<file path="src/rtl/debounce_multi_pkg.sv">
// Shared definitions for the multi-channel button conditioner.
//   - rpt_state_e : per-channel auto-repeat state encoding
//   - clog2_min1  : ceil(log2(value)) clamped to at least 1, used to size
//                   counters that must hold values 0 .. value-1
package debounce_multi_pkg;

    typedef enum logic [1:0] {
        ST_IDLE   = 2'd0,
        ST_HOLD   = 2'd1,
        ST_REPEAT = 2'd2
    } rpt_state_e;

    function automatic int clog2_min1(input int value);
        int width;
        width = 0;
        for (int v = value - 1; v > 0; v = v >> 1) begin
            width++;
        end
        return (width < 1) ? 1 : width;
    endfunction

endpackage

</file>
<file path="src/rtl/debounce_multi_channel.sv">
// One channel of the button conditioner: synchroniser, stability filter,
// debounced level register, press/release pulse generation and the
// auto-repeat state machine.
// Ports:
//   clk           rising-edge clock
//   rst           synchronous active-high reset
//   sig_in        raw asynchronous button input (active-high)
//   repeat_en     enables auto-repeat press pulses while held
//   level_out     debounced level
//   press_pulse   1-cycle pulse on accepted press and on each repeat
//   release_pulse 1-cycle pulse on accepted release
module debounce_multi_channel
    import debounce_multi_pkg::*;
#(
    parameter int SYNC_STAGES   = 2,
    parameter int STABLE_CYCLES = 16,
    parameter int REPEAT_DELAY  = 50000000,
    parameter int REPEAT_PERIOD = 10000000
) (
    input  logic clk,
    input  logic rst,
    input  logic sig_in,
    input  logic repeat_en,
    output logic level_out,
    output logic press_pulse,
    output logic release_pulse
);

    localparam int CNT_W  = clog2_min1(STABLE_CYCLES);
    localparam int RMAX   = (REPEAT_DELAY > REPEAT_PERIOD) ? REPEAT_DELAY : REPEAT_PERIOD;
    localparam int RCNT_W = clog2_min1(RMAX);

    localparam logic [CNT_W-1:0]  CNT_LAST    = CNT_W'(STABLE_CYCLES - 1);
    localparam logic [RCNT_W-1:0] DELAY_LAST  = RCNT_W'(REPEAT_DELAY - 1);
    localparam logic [RCNT_W-1:0] PERIOD_LAST = RCNT_W'(REPEAT_PERIOD - 1);

    logic [SYNC_STAGES-1:0] sync_q, sync_d;
    logic [CNT_W-1:0]       cnt_q, cnt_d;
    logic [RCNT_W-1:0]      rcnt_q, rcnt_d;
    logic                   level_q, level_d;
    logic                   press_q, press_d;
    logic                   release_q, release_d;
    rpt_state_e             state_q, state_d;

    logic                   s;
    logic                   acc_press;
    logic                   acc_release;
    logic [RCNT_W-1:0]      rcnt_last;

    assign s = sync_q[SYNC_STAGES-1];

    always_comb begin
        sync_d      = {sync_q[SYNC_STAGES-2:0], sig_in};
        cnt_d       = cnt_q;
        level_d     = level_q;
        rcnt_d      = rcnt_q;
        state_d     = state_q;
        acc_press   = 1'b0;
        acc_release = 1'b0;
        rcnt_last   = (state_q == ST_HOLD) ? DELAY_LAST : PERIOD_LAST;

        // Stability filter: any sample matching the current level restarts
        // the count, so only an unbroken run of differing samples is accepted.
        if (s != level_q) begin
            if (cnt_q == CNT_LAST) begin
                level_d     = s;
                cnt_d       = '0;
                acc_press   = s;
                acc_release = ~s;
            end else begin
                cnt_d = cnt_q + 1'b1;
            end
        end else begin
            cnt_d = '0;
        end

        press_d   = acc_press;
        release_d = acc_release;

        case (state_q)
            ST_IDLE: begin
                if (acc_press) begin
                    state_d = ST_HOLD;
                    rcnt_d  = '0;
                end
            end
            ST_HOLD, ST_REPEAT: begin
                // Release takes priority over a coincident repeat expiry.
                if (acc_release) begin
                    state_d = ST_IDLE;
                    rcnt_d  = '0;
                end else if (!repeat_en) begin
                    rcnt_d = '0;
                end else if (rcnt_q == rcnt_last) begin
                    press_d = 1'b1;
                    rcnt_d  = '0;
                    state_d = ST_REPEAT;
                end else begin
                    rcnt_d = rcnt_q + 1'b1;
                end
            end
            default: begin
                state_d = ST_IDLE;
                rcnt_d  = '0;
            end
        endcase
    end

    always_ff @(posedge clk) begin
        if (rst) begin
            sync_q    <= '0;
            cnt_q     <= '0;
            rcnt_q    <= '0;
            level_q   <= 1'b0;
            press_q   <= 1'b0;
            release_q <= 1'b0;
            state_q   <= ST_IDLE;
        end else begin
            sync_q    <= sync_d;
            cnt_q     <= cnt_d;
            rcnt_q    <= rcnt_d;
            level_q   <= level_d;
            press_q   <= press_d;
            release_q <= release_d;
            state_q   <= state_d;
        end
    end

    assign level_out     = level_q;
    assign press_pulse   = press_q;
    assign release_pulse = release_q;

endmodule

</file>
<file path="src/rtl/debounce_multi.sv">
// Multi-channel push-button conditioner. Each channel is an independent
// debounce_multi_channel instance sharing clk, rst and repeat_en.
// Ports:
//   clk           rising-edge clock
//   rst           synchronous active-high reset
//   sig_in        [N_CH] raw asynchronous button inputs (active-high)
//   repeat_en     enables auto-repeat on all channels
//   level_out     [N_CH] debounced levels
//   press_pulse   [N_CH] 1-cycle pulses on accepted press and on each repeat
//   release_pulse [N_CH] 1-cycle pulses on accepted release
module debounce_multi
    import debounce_multi_pkg::*;
#(
    parameter int N_CH          = 4,
    parameter int SYNC_STAGES   = 2,
    parameter int STABLE_CYCLES = 16,
    parameter int REPEAT_DELAY  = 50000000,
    parameter int REPEAT_PERIOD = 10000000
) (
    input  logic            clk,
    input  logic            rst,
    input  logic [N_CH-1:0] sig_in,
    input  logic            repeat_en,
    output logic [N_CH-1:0] level_out,
    output logic [N_CH-1:0] press_pulse,
    output logic [N_CH-1:0] release_pulse
);

    for (genvar i = 0; i < N_CH; i++) begin : g_ch
        debounce_multi_channel #(
            .SYNC_STAGES  (SYNC_STAGES),
            .STABLE_CYCLES(STABLE_CYCLES),
            .REPEAT_DELAY (REPEAT_DELAY),
            .REPEAT_PERIOD(REPEAT_PERIOD)
        ) u_ch (
            .clk          (clk),
            .rst          (rst),
            .sig_in       (sig_in[i]),
            .repeat_en    (repeat_en),
            .level_out    (level_out[i]),
            .press_pulse  (press_pulse[i]),
            .release_pulse(release_pulse[i])
        );
    end

endmodule

</file>
<file path="config.mk">
export PLATFORM = ihp-sg13g2
export DESIGN_NAME = debounce_multi
export DESIGN_NICKNAME = d
export VERILOG_FILES = /design/src/rtl/debounce_multi_pkg.sv /design/src/rtl/debounce_multi_channel.sv /design/src/rtl/debounce_multi.sv
export SDC_FILE = /design/constraint.sdc
export NUM_CORES = 1
export LEC_CHECK = 0
export BUFFER_PORTS_ARGS = -buffer_cell sg13g2_buf_4
export CAP_MARGIN = 10
export CORE_MARGIN = 20
export CORE_UTILIZATION = 50
export CTS_BUF_LIST = sg13g2_buf_4
export DETAILED_ROUTE_END_ITERATION = 12
export GPL_TIMING_DRIVEN = 0
export PLACE_DENSITY = 0.78
export SLEW_MARGIN = 5
export SYNTH_ARGS = -nofsm -noshare
export SYNTH_HDL_FRONTEND = slang
export SYNTH_SLANG_ARGS = --single-unit
</file>
<file path="constraint.sdc">
create_clock -name clk -period 1.25 [get_ports clk]
set_input_delay 0.125 -clock clk [delete_from_list [all_inputs] [get_ports clk]]
set_output_delay 0.125 -clock clk [all_outputs]
set_load 0.01 [all_outputs]
</file>
Word-level counts from Yosys, hierarchy flattened
Cells that the tools add are included.
- flip-flop bits (word level): 148
- input port bits: 7
- output and inout port bits: 12
- word-level logic and storage cells: 172
- add/subtract/negate cells: 8
- equal/unequal tests: 32
- muxes and demuxes: 76
- bitwise operators: 8
- reduce and logical (&&, ||, !) cells: 20
- operators with widths (kind ; number):
    $mux W26 ; 20
    $pmux W26 S2 ; 4
    $add A26 B1 Y26 const B ; 4
    $eq A26 B26 Y1 ; 4
    $mux W1 ; 32
    $mux W2 ; 16
    $add A4 B1 Y4 const B ; 4
    $eq A4 B4 Y1 const B ; 4
    $pmux W2 S2 ; 4
    $ne A3 B1 Y1 const B ; 4
    $ne A3 B2 Y1 const B ; 4
    $reduce_and A3 Y1 ; 4
    $reduce_or A3 Y1 ; 4
    $eq A2 B1 Y1 const B ; 4
    $eq A2 B2 Y1 const B ; 4
    $logic_not A2 Y1 ; 4
    $ne A2 B1 Y1 const B ; 4
    $not A1 Y1 ; 8
    $reduce_and A2 Y1 ; 4
    $reduce_or A2 Y1 ; 4
    $ne A1 B1 Y1 ; 4

Depth between registers and ports, before layout
Gate-level depths: netlist of run 1.
- depth in word-level cells: 7
- gate-level depth with buffers: 9
- gate-level depth less buffers: 6

Hierarchy
From an unflattened synthesis of run 1, not the netlist that was laid out.
- cells, all modules: 912
- area total of the unflattened synthesis: 14825.2 µm²
- modules (own cells, without submodules) (module ; times used ; cells an instance ; area each (µm²) ; sequential area each (µm²)):
    debounce_multi_channel at g_ch[0].u_ch ... ; 3 ; 222 ; 3637.8 ; 1812.6
    debounce_multi_channel at g_ch[3].u_ch ; 1 ; 246 ; 3911.8 ; 1812.6

Worst setup path before layout of run 1
OpenSTA, ideal clock, no wires.
- kind: register to register
- from: register g_ch[3].u_ch.rcnt_q[2]
- to: register g_ch[3].u_ch.rcnt_q[25]
- setup time: 0.121 ns
- data arrival time: 1.199 ns
- data required time: 1.129 ns
- setup slack: -0.070 ns
- cell stages (with the launch flop): 10
- path buffers: 3
- clock period less this slack: 1.320 ns
- cell sequence: dfrbpq_1 > and4_1 > buf_2 > and4_1 > buf_1 > and4_1 > buf_2 > nand4_1 > xor2_1 > nor2_1
- cells in the longest elaborated chain, start to end: 5
- elaborated cells on any way between the ends: 6
- classes of those cells: 1 x add/sub; 1 x eq/ne; 4 x mux
- ends and longest elaborated chain (what ; line ; source):
    start: declaration ; debounce_multi_channel.sv:39 ; logic [RCNT_W-1:0] rcnt_q, rcnt_d;
    start signal: assignment ; debounce_multi_channel.sv:121 ; rcnt_q <= rcnt_d;
    $add A26 B1 Y26 / $eq A26 B26 Y1 (equally long branches) ; debounce_multi_channel.sv:99, debounce_multi_channel.sv:94 ;
    $mux W26 * ; debounce_multi_channel.sv:94 ; end else if (rcnt_q == rcnt_last) begin
    $mux W26 * ; debounce_multi_channel.sv:92 ; end else if (!repeat_en) begin
    $mux W26 * ; debounce_multi_channel.sv:89 ; if (acc_release) begin
    $pmux W26 S2 * ; debounce_multi_channel.sv:80 ; case (state_q)
Every way passes the cells marked *; elsewhere a longest branch is shown, timed or not.
A chain may end at the register's enable or synchronous reset.

Worst setup path after layout of run 1
- from: register g_ch[0].u_ch.cnt_q[2]
- to: register g_ch[0].u_ch.rcnt_q[19]
- cells in the longest elaborated chain, start to end: 5
- elaborated cells on any way between the ends: 8
- classes of those cells: 2 x eq/ne; 6 x mux
- ends and longest elaborated chain (what ; line ; source):
    start: declaration ; debounce_multi_channel.sv:38 ; logic [CNT_W-1:0] cnt_q, cnt_d;
    start signal: assignment ; debounce_multi_channel.sv:120 ; cnt_q <= cnt_d;
    $eq A4 B4 Y1 * ; debounce_multi_channel.sv:65 ; if (cnt_q == CNT_LAST) begin
    $mux W1 ; debounce_multi_channel.sv:65 ;
    $mux W1 ; debounce_multi_channel.sv:64 ; if (s != level_q) begin
    $mux W26 ; debounce_multi_channel.sv:89 ;
    $pmux W26 S2 ; debounce_multi_channel.sv:80 ;
    end signal: assignment ; debounce_multi_channel.sv:121 ;
    end: declaration ; debounce_multi_channel.sv:39 ;
Marks and branches as above.

==> impl_metrics.csv, run 1 <==
group,metric,value,unit
run_status,status,"finished, violations left",
run_status,violations,"fanout limit, setup timing",
critical_path,required,1.52,ns
cells_and_area,drive_above_1_share,26.2,%
global_route,use_metal4,0.179,%
clock_network,cts_tree,"built",
timing,rsz0062_at_grt,"yes",
timing,hold_slack,0.0549,ns
timing,fin_crit_sh,110,%
timing,hold_viol,0,
power,vdd_ir_drop_max,0.0117,V
floorplan,row_count,44,
global_route,grt-busiest-layer,"Metal2",
yosys,avgSynthCellArea,16.2,um2
yosys,ys_warn_count,1,
clock_network,h-tree-depth,5,
clock_network,insertion_delay,0.39,ns
critical_path,crit_type,"reg -> reg",
floorplan,tap-cell-count,0,
yosys,synth_cells,901,
global_route,antenna_found_initial,0,
drt,metal3WireLength,10800,um
critical_path,cpMaxStageDelayCell,"dfrbpq_2",
critical_path,crit_path_end_kind,"flop",
floorplan,die-width,211,um
timing,slew_violations,0,
clock_network,clk_pin_slew,0.04,ns
power,p_per_area,486,mW/mm2
timing,finalSetupViolCount,54,
drt,wl,28100,um
timing,setup_slack,-0.126,ns
power,p_leak,691,nW
clock_network,clk_path_buf_depth,3,
min_path,hp-class,"in -> reg",
drt,via_per_inst,5.68,
floorplan,fp.coreArea,0.0283,mm2
global_route,grt_usage,7.76,%
place,place_hpwl,17400,um
timing,slew_headroom,89.6,%
power,report.power.total,9.35,mW
cells_and_area,nets,1306,
clock_network,numCtsBuffers,49,
global_route,grt_pass1_wl,42000,um
clock_network,cts_root_buf,"buf_4",
drt,post_drt_wl_per_cell,21.5,um
critical_path,crit_fanout,4,
floorplan,start_util,51.5,%
place,post_dp_cell_area,0.0161,mm2
timing,min_period,1.38,ns
yosys,seq_area_frac_synth,49.7,%
clock_network,cts_sinks,148,
cells_and_area,fin_area,0.0192,mm2
timing,drv_fanout,1,
critical_path,path_cells,"nand4_1, buf_2, o21ai_1, mux2_1, nor3_2, o21ai_1, buf_2, buf_2, nor2_1",
yosys,synth_cell_type_count,35,
cells_and_area,multi_input_area,0.00708,mm2
global_route,grt_pass1_vias,6905,
flow_run,drv_cap,0,
drt,drt_iter0_drc,432,
cells_and_area,filler_cell_count,1297,
yosys,syn_area,0.0146,mm2
global_route,grtUsagemetal2,20.8,%
global_route,grt_max_degree,17,
place,port_buffers,17,
yosys,synth-seq-cells,148,
drt,drtPass1Iterations,5,
floorplan,io_pins,19,
critical_path,cp_data_arrival_time,1.64,ns
floorplan,die_h,211,um
global_route,gr-usage-metal3,11.2,%
critical_path,max_stage_delay,0.21,ns
cells_and_area,regArea,0.00737,mm2
place,gp_congestion,0.459,
global_route,gr-total-overflow,0,
cells_and_area,fin_util,67.9,%
cells_and_area,diodes,0,
drt,wl_metal2,15800,um
timing,worstMarginPinSlew,0.261,ns
cells_and_area,area_growth,31.9,%
drt,postRouteAntennaNets,0,
critical_path,cp_common_cell,"buf_2",
drt,metal4_length,1550,um
critical_path,crit_path_start_kind,"flop",
drt,dr_total_vias,7440,
timing,finalSetupTns,-3.07,ns
drt,route.detailed.drc,0,
timing,fmax,727,MHz
floorplan,dieArea,0.0445,mm2
timing,finClkSkew,0.0109,ns
==> metrics by stage <==
stage	worst slack [ns]	std cells
after floorplan	-0.0321	1048
after global placement	-0.246	1065
after detailed placement	-0.403	1085
after CTS	-0.150	1244
after global routing	-0.208	1309
final	-0.126	1309
==> worst paths after layout <==
path,start,end,slack (ns),cells after the start
max,g_ch[0].u_ch.cnt_q[2]$_SDFF_PP0_,g_ch[0].u_ch.rcnt_q[19]$_SDFFE_PP0P_,-0.13,9
max reg2reg,g_ch[0].u_ch.cnt_q[2]$_SDFF_PP0_,g_ch[0].u_ch.rcnt_q[19]$_SDFFE_PP0P_,-0.13,9
min reg2reg,g_ch[3].u_ch.sync_q[0]$_SDFF_PP0_,g_ch[3].u_ch.sync_q[1]$_SDFF_PP0_,0.25,1
min,repeat_en,g_ch[3].u_ch.state_q[1]$_SDFFE_PP0P_,0.05,4
==> routing by layer <==
metal   part of all wire [%]  vias up
Metal1                     -     3836
Metal2                    56     3331
Metal3                    38      271
Metal4                   5.5        2
Metal5                0.0071        -
==> cells in the final DEF (no fill, tap or decap), drive strengths merged, types with 17 or more instances in the layout <==
master	count
o21ai	36
tiehi	148
xnor2	30
nand3	47
nor2	139
nand2	69
nor4	24
nor3	22
nand4	41
nor2b	23
inv	33
dfrbpq	148
nand2b	19
a21oi	42
and4	17
xor2	54
buf	325
and2	17
==> state kept, by name, indices dropped and copies added, names as in the netlist <==
name,cells
g_ch.u_ch.press_pulse,4
g_ch.u_ch.rcnt_q,104
g_ch.u_ch.release_pulse,4
g_ch.u_ch.sync_q,8
g_ch.u_ch.cnt_q,16
g_ch.u_ch.state_q,8
g_ch.u_ch.level_out,4
==> timing repair <==
| item | in CTS | in global routing |
|---|---|---|
| setup endpoints to repair | 101 | 104 |
| pin swaps | 65 | 118 |
| gates resized for setup | 120 | 157 |
| hold buffers | 4 | 0 |
| hold endpoints to repair | 4 | 0 |
| setup buffers | 115 | 99 |
==> kinds of logic after synthesis <==
family | count (synthesis) | share of synthesized area (%)
and+or+nand+nor | 461 | 28.7
DFF | 148 | 49.7
AOI/OAI and AO/OA | 102 | 7.04
buffers and inverters | 101 | 5.66
xor gates and xnor gates | 84 | 8.35
muxes | 4 | 0.497
other | 1 | 0.0497
==> where the power goes <==
group | total [mW] | internal [mW] | switching, mW
combinational | 0.227 | 0.0793 | 0.147
sequential | 6.43 | 6.42 | 0.00564
clock | 2.69 | 1.46 | 1.23
total | 9.35 | 7.96 | 1.38
==> critical path, delay by kind of cell, from the launching register on <==
kind	cells	cell delay, ns
AOI/OAI and AO/OA	2	0.27
and+or+nand+nor	3	0.28
muxes	1	0.14
buffers and inverters	3	0.36
DFF	1	0.21
==> Yosys cell counts <==
master	number	area [um2]
dfrbpq_1	148	7250
nor2_1	138	1000
nand2_1	69	501
xor2_1	54	784
nand3_1	47	426
buf_1	46	334
nand4_1	41	446
a21oi_1	40	363
o21ai_1	36	327
xnor2_1	30	435
buf_2	28	254
nor2b_1	22	200
inv_1	21	114
nor4_1	21	229
nor3_1	20	181
nand2b_1	19	172
and2_1	17	154
and4_1	17	247
a21o_1	14	178
or2_1	13	118
nand3b_1	11	140
and3_1	9	114
or4_1	8	116
a221oi_1	6	87.1
a22oi_1	4	43.4
buf_8	4	94.3
mux2_1	4	72.6
nor4_2	3	65.3
a21oi_2	2	29.0
buf_4	2	29.0
nor3_2	2	32.7
or3_1	2	25.4
nor2_2	1	10.9
nor2b_2	1	12.7
tiehi	1	7.26
==> area by class of cell <==
type                       count  share of cell area, %
buffer                        42                   2.40
clock inverter                12                  0.339
timing repair buffer         238                   12.3
sequential                   148                   38.3
multi-input combinational    651                   36.8
clock buffer                  49                   3.69
tie                          148                   5.58
inverter                      21                  0.594
(Power assumes the default switching activity.)
==> run 2: changes to the inputs <==
--- a/config.mk
+++ b/config.mk
@@ -7,6 +7,7 @@
 export LEC_CHECK = 0
 export BUFFER_PORTS_ARGS = -buffer_cell sg13g2_buf_4
 export CAP_MARGIN = 10
+export CORE_ASPECT_RATIO = 1.2
 export CORE_MARGIN = 20
 export CORE_UTILIZATION = 50
 export CTS_BUF_LIST = sg13g2_buf_4
==> run 2 against run 1 <==
Clock power hardly changed. The flow still finishes with violations (fanout limit, setup timing). Via count is 0.26% higher. Setup slack better by 0.028 ns. Power is 0.26% higher. Critical path depth stayed put. Clock-buffer cell count stayed put. Core utilization is 0.37 points higher. Combinational power hardly changed. Routed wire length is 0.87% lower. Critical endpoint is now g_ch[0].u_ch.rcnt_q[12]$_SDFFE_PP0P_. Worst hold slack better by 0.0050 ns.
==> impl_metrics.csv, run 2 (same netlist as run 1, synthesis figures left out) <==
group,metric,value,unit
critical_path,critPathTopFamily,"simple AND/OR/NAND/NOR gates",
cells_and_area,layout_commonest_cell,"buf_1",
critical_path,path_buf_inv,3,
drt,post_drt_wl_per_cell,21.2,um
timing,fmax,742,MHz
floorplan,die-width,196,um
floorplan,io_pins,19,
timing,hold_viol,0,
power,power_frac_comb,2.5,%
global_route,antenna_found_initial,0,
cells_and_area,largest_reg_flops,104,
cells_and_area,instances_no_fill,1315,
place,place_inst,1085,
power,p_per_area,486,mW/mm2
place,port_buffers,17,
place,dpl_worst_slack,-0.441,ns
cells_and_area,diodes,0,
power,p_leak,676,nW
floorplan,dieArea,0.0445,mm2
drt,drtPass1Iterations,4,
timing,finalSetupViolCount,56,
flow_run,drv_cap,0,
critical_path,crit_fanout,8,
drt,drt_iter0_drc,527,
power,swShare,15.0,%
clock_network,insertion_delay,0.39,ns
clock_network,cts_tree,"built",
critical_path,cp_data_arrival_time,1.62,ns
cells_and_area,reg_top3,"g_ch.u_ch.rcnt_q: 104 flops, g_ch.u_ch.cnt_q: 16 flops",
cells_and_area,top_register,"g_ch.u_ch.rcnt_q",
floorplan,start_util,51.7,%
timing,drv_fanout,1,
drt,wl,27900,um
power,power_switching,1.41,mW
floorplan,die_h,227,um
power,power_frac_seq,68.6,%
floorplan,fp.coreArea,0.0282,mm2
drt,via_per_inst,5.67,
timing,slew_headroom,90.0,%
timing,hold_slack,0.0599,ns
critical_path,required,1.52,ns
cells_and_area,area_growth,32.0,%
clock_network,numCtsBuffers,49,
global_route,grt_pass1_vias,6980,
drt,postRouteAntennaNets,0,
timing,fin_crit_sh,108,%
timing,rsz0062_at_grt,"yes",
power,intPower,7.96,mW
run_status,violations,"fanout limit, setup timing",
timing,setup_slack,-0.0975,ns
critical_path,cpMaxStageDelayCell,"dfrbpq_2",
global_route,grt_max_degree,17,
cells_and_area,drive_above_1_share,25.2,%
cells_and_area,layout_common_cells,"buf_1, tiehi, nor2_1",
critical_path,crit_type,"reg -> reg",
critical_path,max_stage_delay,0.20,ns
drt,route.detailed.drc,0,
critical_path,path_cells,"buf_8, nand4_1, nor2_2, and3_2, nand3_1, o21ai_1, buf_2, buf_8, nor2_2",
critical_path,crit_path_start_kind,"flop",
place,post_dp_cell_area,0.0161,mm2
floorplan,tap-cell-count,0,
timing,finalSetupTns,-2.99,ns
clock_network,clk_pin_slew,0.04,ns
timing,worstMarginPinSlew,0.251,ns
place,gp_congestion,0.474,
min_path,hp-class,"in -> reg",
global_route,grt_pass1_wl,41900,um
critical_path,crit_path_end_kind,"flop",
timing,min_period,1.35,ns
global_route,grt_usage,7.74,%
drt,dr_total_vias,7459,
global_route,gr-total-overflow,0,
clock_network,cts_root_buf,"buf_4",
run_status,status,"finished, violations left",
cells_and_area,fin_area,0.0193,mm2
power,report.power.total,9.37,mW
timing,finClkSkew,0.0145,ns
power,clkPwrFrac,28.9,%
floorplan,row_count,48,
cells_and_area,fin_util,68.3,%
clock_network,cts_sinks,148,
place,place_hpwl,17000,um
clock_network,clk_path_buf_depth,3,
timing,slew_violations,0,
cells_and_area,nets,1312,
power,vdd_ir_drop_max,0.00918,V
clock_network,h-tree-depth,5,
## run 2: cell types whose count changed in the layout (fill, tap and decap cells not counted), sizes merged
| cell | delta |
|---|---|
| buf | +6 |
## run 2: final timing paths
kind,start,end,slack (ns),depth (start not counted)
setup / recovery,g_ch[0].u_ch.rcnt_q[0]$_SDFFE_PP0P_,g_ch[0].u_ch.rcnt_q[12]$_SDFFE_PP0P_,-0.1,9
hold / removal,repeat_en,g_ch[0].u_ch.state_q[1]$_SDFFE_PP0P_,0.06,4
setup reg to reg,g_ch[0].u_ch.rcnt_q[0]$_SDFFE_PP0P_,g_ch[0].u_ch.rcnt_q[12]$_SDFFE_PP0P_,-0.1,9
hold reg to reg,g_ch[1].u_ch.sync_q[0]$_SDFF_PP0_,g_ch[1].u_ch.sync_q[1]$_SDFF_PP0_,0.25,1
## run 2: worst min-delay path, cell delays in order
cell and delay, ns:
buf_4 0.07, buf_1 0.11, nand2_2 0.05, o21ai_1 0.06
## run 2: final cells by class
cell class | count | area, um2
buffer | 43 | 474
tie | 148 | 1070
sequential | 148 | 7360
inverter | 21 | 114
clock buffer | 49 | 711
fill | 1310 | 8950
multi-input combinational | 651 | 7060
timing repair buffer | 243 | 2400
clock inverter | 12 | 65.3
## run 2: repair_timing
action	4_1_cts	5_1_grt
pin swaps	79	127
setup buffers	123	90
hold buffers	4	0
endpoints found under the setup margin	100	112
gates resized for setup	123	144
endpoints found under the hold margin	4	0
## run 2: metal layers
layer | vias to the layer above | part of all wire (%) | wire length (um) | GRT usage [%]
Metal5 | - | 0 | 0 | 0
Metal4 | 0 | 5.1 | 1410 | 0.0699
Metal3 | 294 | 36 | 10100 | 10.8
Metal2 | 3332 | 59 | 16400 | 21.4
Metal1 | 3833 | - | - | -
## run 2: power by group through the flow
stage	Clock (mW)	Sequential, mW	Combinational, mW
5_1_grt	2.97	6.42	0.256
4_1_cts	2.75	6.42	0.199
2_1_floorplan	0	6.49	0.111
3_5_place_dp	0	6.50	0.163
6_report	2.71	6.43	0.230
3_3_place_gp	0	6.50	0.152
